### src/rtl/apb_completer_pkg.sv
// Shared types and widths for the APB completer register file and its decoder.
package apb_completer_pkg;

  typedef enum logic [1:0] {
    IDLE   = 2'd0,
    SETUP  = 2'd1,
    WAIT   = 2'd2,
    ACCESS = 2'd3
  } apb_state_e;

  localparam int APB_DATA_W = 32;
  localparam int APB_ADDR_W = 32;
  localparam int APB_SEL_W  = 4;

  function automatic int idx_width(input int num_regs);
    return (num_regs > 1) ? $clog2(num_regs) : 1;
  endfunction

endpackage

### src/rtl/apb_addr_decode.sv
// Word-register address decoder: offset from a base, register index and
// unaligned/out-of-range error flag. Purely combinational.
module apb_addr_decode
  import apb_completer_pkg::*;
#(
  parameter logic [APB_ADDR_W-1:0] BASE_ADDR = 32'h8000_0000,
  parameter int                    NUM_REGS  = 16,
  parameter int                    IDX_W     = idx_width(NUM_REGS)
) (
  input  logic [APB_ADDR_W-1:0] paddr_i,
  output logic [IDX_W-1:0]      idx_o,
  output logic                  err_o
);

  localparam logic [APB_ADDR_W-1:0] SPAN = APB_ADDR_W'(NUM_REGS * 4);

  logic [APB_ADDR_W-1:0] off_s;

  // Addresses below the base wrap to a large offset and fail the span check.
  always_comb begin
    off_s = paddr_i - BASE_ADDR;
    err_o = (off_s[1:0] != 2'b00) || (off_s >= SPAN);
    idx_o = off_s[2 +: IDX_W];
  end

endmodule

### src/rtl/apb_completer_regfile.sv
// APB completer with NUM_REGS 32-bit read/write registers behind one Pselx slot.
// Define APB_WAIT_STATE_EN to insert WAIT_CYCLES wait states on every access.
module apb_completer_regfile
  import apb_completer_pkg::*;
#(
  parameter int unsigned           SLOT_ID     = 0,
  parameter logic [APB_ADDR_W-1:0] BASE_ADDR   = 32'h8000_0000,
  parameter int unsigned           NUM_REGS    = 16,
  parameter int unsigned           WAIT_CYCLES = 2,
  parameter logic [APB_DATA_W-1:0] RESET_VAL   = 32'h0000_0000
) (
  input  logic                  clock,
  input  logic                  reset,
  input  logic [APB_SEL_W-1:0]  Pselx,
  input  logic                  Penable,
  input  logic                  Pwrite,
  input  logic [APB_ADDR_W-1:0] Paddr,
  input  logic [APB_DATA_W-1:0] Pwdata,
  output logic [APB_DATA_W-1:0] Prdata,
  output logic                  Pready,
  output logic                  Pslverr
);

  localparam int         IDX_W    = idx_width(NUM_REGS);
  localparam logic [1:0] SLOT_IDX = 2'(SLOT_ID);

  if ((SLOT_ID >= 32'd4) || (NUM_REGS < 32'd2) || (NUM_REGS > 32'd256) ||
      ((NUM_REGS & (NUM_REGS - 32'd1)) != 32'd0) || (WAIT_CYCLES > 32'd15)) begin : g_param_check
    $error("apb_completer_regfile: parameter out of range");
  end

  apb_state_e            state_q;
  logic [APB_DATA_W-1:0] regs_q [NUM_REGS];

  logic                  wr_q;
  logic                  err_q;
  logic [IDX_W-1:0]      idx_q;
  logic [APB_DATA_W-1:0] wdata_q;
  logic [APB_DATA_W-1:0] rdata_q;
  logic [APB_DATA_W-1:0] rdata_d;

  logic                  sel_s;
  logic                  start_s;
  logic                  latch_s;
  logic                  commit_s;
  logic                  go_access_s;
  logic [IDX_W-1:0]      dec_idx_s;
  logic                  dec_err_s;
  logic                  unused_sel_s;

`ifdef APB_WAIT_STATE_EN
  localparam logic [3:0] WAIT_LOAD = 4'(WAIT_CYCLES);
  logic [3:0] cnt_q;
`endif

  apb_addr_decode #(
    .BASE_ADDR (BASE_ADDR),
    .NUM_REGS  (NUM_REGS),
    .IDX_W     (IDX_W)
  ) u_decode (
    .paddr_i (Paddr),
    .idx_o   (dec_idx_s),
    .err_o   (dec_err_s)
  );

  assign unused_sel_s = ^Pselx;

  // Handshake qualifiers, write commit and read-data capture with write forwarding.
  always_comb begin
    sel_s    = Pselx[SLOT_IDX];
    start_s  = sel_s && !Penable;
    latch_s  = start_s && ((state_q == IDLE) || (state_q == ACCESS));
    commit_s = (state_q == ACCESS) && wr_q && !err_q;
    // A back-to-back read of the register being committed sees the new value.
    if (Pwrite || dec_err_s) begin
      rdata_d = {APB_DATA_W{1'b0}};
    end else if (commit_s && (idx_q == dec_idx_s)) begin
      rdata_d = wdata_q;
    end else begin
      rdata_d = regs_q[dec_idx_s];
    end
`ifdef APB_WAIT_STATE_EN
    go_access_s = ((state_q == SETUP) && sel_s && Penable && (WAIT_LOAD == 4'd0)) ||
                  ((state_q == WAIT) && sel_s && (cnt_q == 4'd1));
`else
    go_access_s = (state_q == SETUP) && sel_s && Penable;
`endif
  end

  // Transfer attributes captured in the setup phase and held to completion.
  always_ff @(posedge clock or posedge reset) begin
    if (reset) begin
      wr_q    <= 1'b0;
      err_q   <= 1'b0;
      idx_q   <= {IDX_W{1'b0}};
      wdata_q <= {APB_DATA_W{1'b0}};
      rdata_q <= {APB_DATA_W{1'b0}};
    end else if (latch_s) begin
      wr_q    <= Pwrite;
      err_q   <= dec_err_s;
      idx_q   <= dec_idx_s;
      wdata_q <= Pwdata;
      rdata_q <= rdata_d;
    end
  end

  // Register bank; a write lands on the edge that ends the ACCESS cycle.
  always_ff @(posedge clock or posedge reset) begin
    if (reset) begin
      for (int i = 0; i < int'(NUM_REGS); i++) begin
        regs_q[i] <= RESET_VAL;
      end
    end else if (commit_s) begin
      regs_q[idx_q] <= wdata_q;
    end
  end

  // Transfer FSM with registered response outputs, live only in ACCESS.
  always_ff @(posedge clock or posedge reset) begin
    if (reset) begin
      state_q <= IDLE;
      Pready  <= 1'b0;
      Pslverr <= 1'b0;
      Prdata  <= {APB_DATA_W{1'b0}};
`ifdef APB_WAIT_STATE_EN
      cnt_q   <= 4'd0;
`endif
    end else begin
      Pready  <= go_access_s;
      Pslverr <= go_access_s && err_q;
      Prdata  <= go_access_s ? rdata_q : {APB_DATA_W{1'b0}};
      case (state_q)
        IDLE: state_q <= start_s ? SETUP : IDLE;
        SETUP: begin
          if (!(sel_s && Penable)) begin
            state_q <= IDLE;
          end else if (go_access_s) begin
            state_q <= ACCESS;
          end else begin
            state_q <= WAIT;
`ifdef APB_WAIT_STATE_EN
            cnt_q   <= WAIT_LOAD;
`endif
          end
        end
`ifdef APB_WAIT_STATE_EN
        WAIT: begin
          if (!sel_s) begin
            state_q <= IDLE;
            cnt_q   <= 4'd0;
          end else if (go_access_s) begin
            state_q <= ACCESS;
            cnt_q   <= 4'd0;
          end else begin
            cnt_q   <= cnt_q - 4'd1;
          end
        end
`else
        WAIT: state_q <= IDLE;
`endif
        ACCESS: state_q <= start_s ? SETUP : IDLE;
        default: state_q <= IDLE;
      endcase
    end
  end

endmodule

### config.mk
export PLATFORM = ihp-sg13g2
export DESIGN_NAME = apb_completer_regfile
export DESIGN_NICKNAME = d
export VERILOG_FILES = /design/src/rtl/apb_completer_pkg.sv /design/src/rtl/apb_addr_decode.sv /design/src/rtl/apb_completer_regfile.sv
export SDC_FILE = /design/constraint.sdc
export NUM_CORES = 1
export LEC_CHECK = 0
export BUFFER_PORTS_ARGS = -buffer_cell sg13g2_buf_2
export CORE_ASPECT_RATIO = 0.9
export CORE_MARGIN = 25
export CORE_UTILIZATION = 58
export CTS_CLUSTER_SIZE = 8
export DETAILED_ROUTE_END_ITERATION = 6
export PLACE_DENSITY = 0.89
export SLEW_MARGIN = 15
export SYNTH_ARGS = -nofsm -noshare
export SYNTH_HDL_FRONTEND = slang
export SYNTH_SLANG_ARGS = --single-unit
### constraint.sdc
create_clock -name clock -period 38.4 [get_ports clock]
set_clock_uncertainty 0.05 [all_clocks]
set_input_delay 5.76 -clock clock [delete_from_list [all_inputs] [get_ports clock]]
set_output_delay 5.76 -clock clock [all_outputs]
set_load 0.01 [all_outputs]
==> results of run 1 <==
-- worst paths after layout --
check                              endpoint  slack [ps]  depth (start not counted)
worst max-delay path            rdata_q[23]       30640                         10
worst min-delay path             Prdata[30]         220                          1
worst max register to register  regs_q[146]       35430                          6
worst min register to register   Prdata[30]         220                          1
max in group asynchronous       regs_q[276]       30660                         10
min in group asynchronous        wdata_q[4]        5780                          2
-- state kept, by name, indices dropped and copies added (netlist names) --
name,cells
Prdata,32
Pready,1
Pslverr,1
err_q,1
idx_q,4
rdata_q,32
regs_q,512
state_q,1
wdata_q,32
wr_q,1
-- per-layer routing --
layer   up-vias  wire, um  track usage
Metal5        -        27            0
Metal4        4      3590      0.00553
Metal3      466     41400        0.157
Metal2     8270     53100        0.259
Metal1     7926         -            -
-- power by group --
part	internal [mW]	switching [mW]
sequential	0.892	0.0129
combinational	0.0334	0.0432
clock	0.370	0.188
-- worst reg2reg max path, delay by kind of cell, from the launching register on --
kind / cells / stage delay [ps]
buffers and inverters: 3 / 780
flip-flops: 1 / 190
multiplexers: 1 / 240
AND/OR/NAND/NOR: 2 / 1570
-- cell usage in the layout, fill, tap and decap left out --
cell / instances
xor2_1: 4
and4_1: 1
buf_2: 102
or2_1: 1
nor2b_1: 6
or3_1: 1
o21ai_1: 6
and2_1: 35
mux4_1: 128
nor3_1: 2
nor2_1: 5
nor2b_2: 2
buf_1: 324
a22oi_1: 40
mux2_1: 578
inv_1: 8
nor4_1: 3
nand2b_1: 2
inv_4: 1
nor2_2: 1
nor4_2: 7
nand3_1: 96
buf_16: 98
dfrbpq_1: 617
nand2_1: 67
nand4_1: 3
nor3_2: 6
xnor2_1: 1
-- cells by family after synthesis --
logic type	Yosys count	synth area share
buffers and inverters	214	0.0697
and+or+nand+nor	238	0.0421
DFF	617	0.582
xor gates and xnor gates	5	0.00140
muxes	706	0.296
AOI/OAI and AO/OA	46	0.00940
-- area by class of cell --
type | instances | area, um^2
Clock buffer | 98 | 4450
Clock inverter | 1 | 5.44
Fill cell | 3578 | 32000
Inverter | 8 | 49.0
Multi-Input combinational cell | 995 | 18100
Sequential cell | 617 | 30200
Timing Repair Buffer | 426 | 3280
-- per-stage QoR --
step	power (mW)	area, um^2	cells	utilization
detailed placement	0.986	51700	2046	0.587
global placement	0.982	51700	2046	0.587
global route	1.57	56100	2145	0.637
floorplan	0.998	52000	1826	-
finish	1.54	56100	2145	0.637
CTS	1.54	56100	2145	0.637
==> flow_summary.json, run 1 <==
{
  "die_y_um": 334,
  "nNetsFinal": 2215,
  "yosysTopAreaCell": "dfrbpq_1",
  "hold_ws_ps": 216,
  "yosys_warnings": 1,
  "worst_path_most_repeated_cell": "buf_1",
  "hold_violations": 0,
  "area_growth_syn_to_layout_pct": 7.99,
  "synthFlopType": "dfrbpq_1",
  "tap_cells": 0,
  "grt_pass1_vias": 17600,
  "synth_cells": 1826,
  "crit_path_start_kind": "primary input",
  "yosys.area.top_type_share": 0.582,
  "io_pins": 106,
  "drv_cap": 0,
  "synth_common_cells": "dfrbpq_1 (617), mux2_1 (578), mux4_1 (128)",
  "tightestPinTransition_ps": 1220,
  "netlist_area_um2": 52000,
  "wl_um": 98100,
  "powerDensity_nw_per_um2": 27.5,
  "die-area_um2": 122000,
  "grt_first_pass_wirelength_um": 146000,
  "die_w_um": 366,
  "routed_via_density": 7.77,
  "finalCritPeriodShare": 0.202,
  "synth.most_common_cell": "dfrbpq_1",
  "drc": 0,
  "synth-seq-cells": 617,
  "cts_tree": "done",
  "fanout_violations": 1,
  "diodes": 0,
  "core_region_area_um2": 88100,
  "vias": 16700,
  "root_buffer": "buf_16",
  "cpPeakStageDelay_ps": 410,
  "ir_drop_mv": 0.414,
  "cp-startpoint": "Paddr[2]",
  "path_class": "in -> reg",
  "path_max_fanout": 8,
  "final-setup-viol-count": 0,
  "dp_slack_ps": 30310,
  "numPortBuffers": 102,
  "cts_resized": 0,
  "avgSynthCellArea_um2": 28.5,
  "slew_violations": 0,
  "synth_nets": 1898,
  "clkTransAtPathRegs_ps": 20,
  "cp_top_family": "buffers and inverters",
  "end_kind": "flop",
  "yosysUniqueCellTypes": 30,
  "r2r-start": "err_q",
  "max_slew_margin": 0.512,
  "synth_area_leaders": "dfrbpq_1 (58%), mux2_1 (20%), mux4_1 (9.4%), buf_8 (2.5%), buf_4 (1.7%)",
  "dpl.hpwl_um": 69300,
  "cts_buffers": 95,
  "dr.first_iter.drc_count": 1166,
  "grt_setup_unrepaired": "false",
  "max_clock_freq_ghz": 0.129,
  "critical_path_buf_inv_count": 5,
  "outcome": "finished with violations",
  "hold_buffers": 0,
  "required_ps": 38550,
  "grt_overflow": 0,
  "cts_buffer_depth": 3,
  "grt_use_total": 0.103,
  "hold_path_startpoint": "rdata_q[30]",
  "routedWlPerCell_um": 45.7,
  "dr.pass1.iters": 4,
  "crit_chain": "buf_2 > buf_1 > buf_1 > buf_1 > buf_1 > mux4_1 > a22oi_1 > nand2_1 > nand3_1 > nand3_1",
  "hp-class": "reg -> reg",
  "arrival_ps": 7910,
  "start_util": 0.590,
  "power.leakage_nw": 2480,
  "violations": "max-fanout violations",
  "htreeDepth": 4,
  "insertion_delay_ps": 330,
  "seq_area_frac_synth": 0.582,
  "setup_ws_ps": 30640,
  "drtAntennaViolNets": 0,
  "fin_crit_ps": 7760,
  "grt_max_degree": 17,
  "gp_congestion": 0.487,
  "critPathSlowestCell": "buf_1",
  "antenna_found_initial": 0,
  "fin_setup_tns_ps": 0,
  "cts_setup_buffers": 0,
  "final_layout_size_suffix_gt1_frac": 0.101,
  "rows": 74,
  "clock_sinks": 617
}
Note: power is estimated with default switching activity, not from simulation.
==> inputs of run 2 (changes only) <==
Settings changed: CORE_UTILIZATION 58 to 55, PLACE_DENSITY 0.89 to 0.88.
Clock period 38.4 ns to 6.3 ns, I/O delays scaled along.
==> run 2 against run 1 <==
Net effect: first-iteration DRC count shrank 2.2%; wire length is essentially flat; via count grew 1.5%; core utilization shrank 3.3 points; clock power grew to 6.1 times the previous value; combinational power grew to 6.2 times the previous value; hold slack gained 5.5 ps; final cell count grew 0.19%; clock-buffer cell count is the same; the run still ends with max-fanout violations unresolved; sequential power grew to 6.1 times the previous value.
==> flow_summary.json, run 2 (synthesis results as in run 1) <==
{
  "outcome": "finished with violations",
  "violations": "max-fanout violations",
  "hp-class": "reg -> reg",
  "crit_path_start_kind": "primary input",
  "grt_overflow": 0,
  "diodes": 0,
  "final_layout_size_suffix_gt1_frac": 0.101,
  "seqPwrFrac": 0.587,
  "grt_use_total": 0.0988,
  "final_common_cell": "dfrbpq_1",
  "io_pins": 106,
  "drv_cap": 0,
  "hold_buffers": 0,
  "area_growth_syn_to_layout_pct": 8.06,
  "wl_um": 98000,
  "root_buffer": "buf_16",
  "end_kind": "flop",
  "total_power_mw": 9.39,
  "antenna_found_initial": 0,
  "start_util": 0.559,
  "top_register": "regs_q",
  "drtAntennaViolNets": 0,
  "dpl.hpwl_um": 68800,
  "tap_cells": 0,
  "gp_congestion": 0.474,
  "total_switching_power_mw": 1.49,
  "p_int_mw": 7.90,
  "n_fill_cell": 3935,
  "path_class": "in -> reg",
  "cts_tree": "done",
  "die-area_um2": 128000,
  "ir_drop_mv": 3.35,
  "layoutNonFillerInstCount": 2149,
  "cts_buffer_depth": 3,
  "hold_violations": 0,
  "max_clock_freq_ghz": 0.312,
  "final_cell_mix": "dfrbpq_1 (617), mux2_1 (578), buf_1 (328)",
  "grt_setup_unrepaired": "false",
  "clkTransAtPathRegs_ps": 20,
  "clock_sinks": 617,
  "p_comb_frac": 0.050,
  "p_clk_frac": 0.363,
  "routed_via_density": 7.88,
  "die_w_um": 374,
  "grt_pass1_vias": 17900,
  "required_ps": 6440,
  "fanout_violations": 1,
  "powerDensity_nw_per_um2": 167,
  "numPortBuffers": 102,
  "switching_share": 0.159,
  "hold_ws_ps": 221,
  "arrival_ps": 3350,
  "largest_register_ffs": 512,
  "htreeDepth": 4,
  "nNetsFinal": 2219,
  "slew_violations": 0,
  "cts_resized": 0,
  "place_area_um2": 51700,
  "path_max_fanout": 8,
  "grt_first_pass_wirelength_um": 147000,
  "cp-startpoint": "Paddr[2]",
  "r2r-start": "err_q",
  "final-setup-viol-count": 0,
  "dr.first_iter.drc_count": 1140,
  "place_inst": 2050,
  "layout.area.seq_um2": 30200,
  "vias": 16900,
  "final_design_area_no_fill_um2": 56200,
  "fin_setup_tns_ps": 0,
  "hold_path_startpoint": "rdata_q[19]",
  "power.leakage_nw": 2780,
  "cts_setup_buffers": 0,
  "multi_input_area_um2": 18100,
  "insertion_delay_ps": 330,
  "grt_max_degree": 17,
  "dr.pass1.iters": 5,
  "routedWlPerCell_um": 45.6,
  "finalCritPeriodShare": 0.508,
  "core_region_area_um2": 92900,
  "tightestPinTransition_ps": 1090,
  "fin_crit_ps": 3200,
  "rows": 76,
  "cts_buffers": 95,
  "max_slew_margin": 0.565,
  "die_y_um": 342,
  "drc": 0
}
[run 2: routing by layer]
layer / global-route usage / part of all wire / up-vias / wire (um)
Metal5: 0 / 0.00049 / - / 48
Metal4: 0.00529 / 0.043 / 5 / 4170
Metal3: 0.148 / 0.42 / 516 / 40900
Metal2: 0.252 / 0.54 / 8470 / 52900
Metal1: - / - / 7933 / -
[run 2: metrics by stage]
stage / worst slack, ps / utilization
finish: 3100 / 0.604
global route: 2970 / 0.604
CTS: 3100 / 0.604
detailed placement: 2800 / 0.556
global placement: 2850 / 0.556
floorplan: 2460 / -
[run 2: critical path: stages]
cell and delay (ps):
buf_2 90, buf_1 250, buf_1 350, buf_1 330
buf_1 310, buf_1 380, mux4_1 330, a22oi_1 100
nand2_1 100, nand3_1 70, nand3_1 80
[run 2: area by class of cell]
cell class | count | area share
Clock buffer | 98 | 0.0792
Clock inverter | 1 | 0.0000969
Inverter | 8 | 0.000969
Multi-Input combinational cell | 995 | 0.323
Sequential cell | 617 | 0.538
Timing Repair Buffer | 430 | 0.0589
[run 2: path summary, 6_finish.rpt]
| path | end | slack (ps) | cells past startpoint |
|---|---|---|---|
| worst max-delay path | rdata_q[19] | 3100 | 11 |
| worst min register to register | Prdata[19] | 220 | 1 |
| max in group asynchronous | err_q | 3900 | 9 |
| worst min-delay path | Prdata[19] | 220 | 1 |
| min in group asynchronous | Prdata[10] | 960 | 3 |
| worst max register to register | regs_q[139] | 3120 | 7 |
[run 2: power groups by stage]
stage / logic [mW] / registers, mW / clock network, mW
floorplan: 0.413 / 5.53 / 0
global placement: 0.443 / 5.55 / 0
detailed placement: 0.462 / 5.55 / 0
CTS: 0.468 / 5.51 / 3.40
global route: 0.507 / 5.52 / 3.53
finish: 0.473 / 5.51 / 3.41
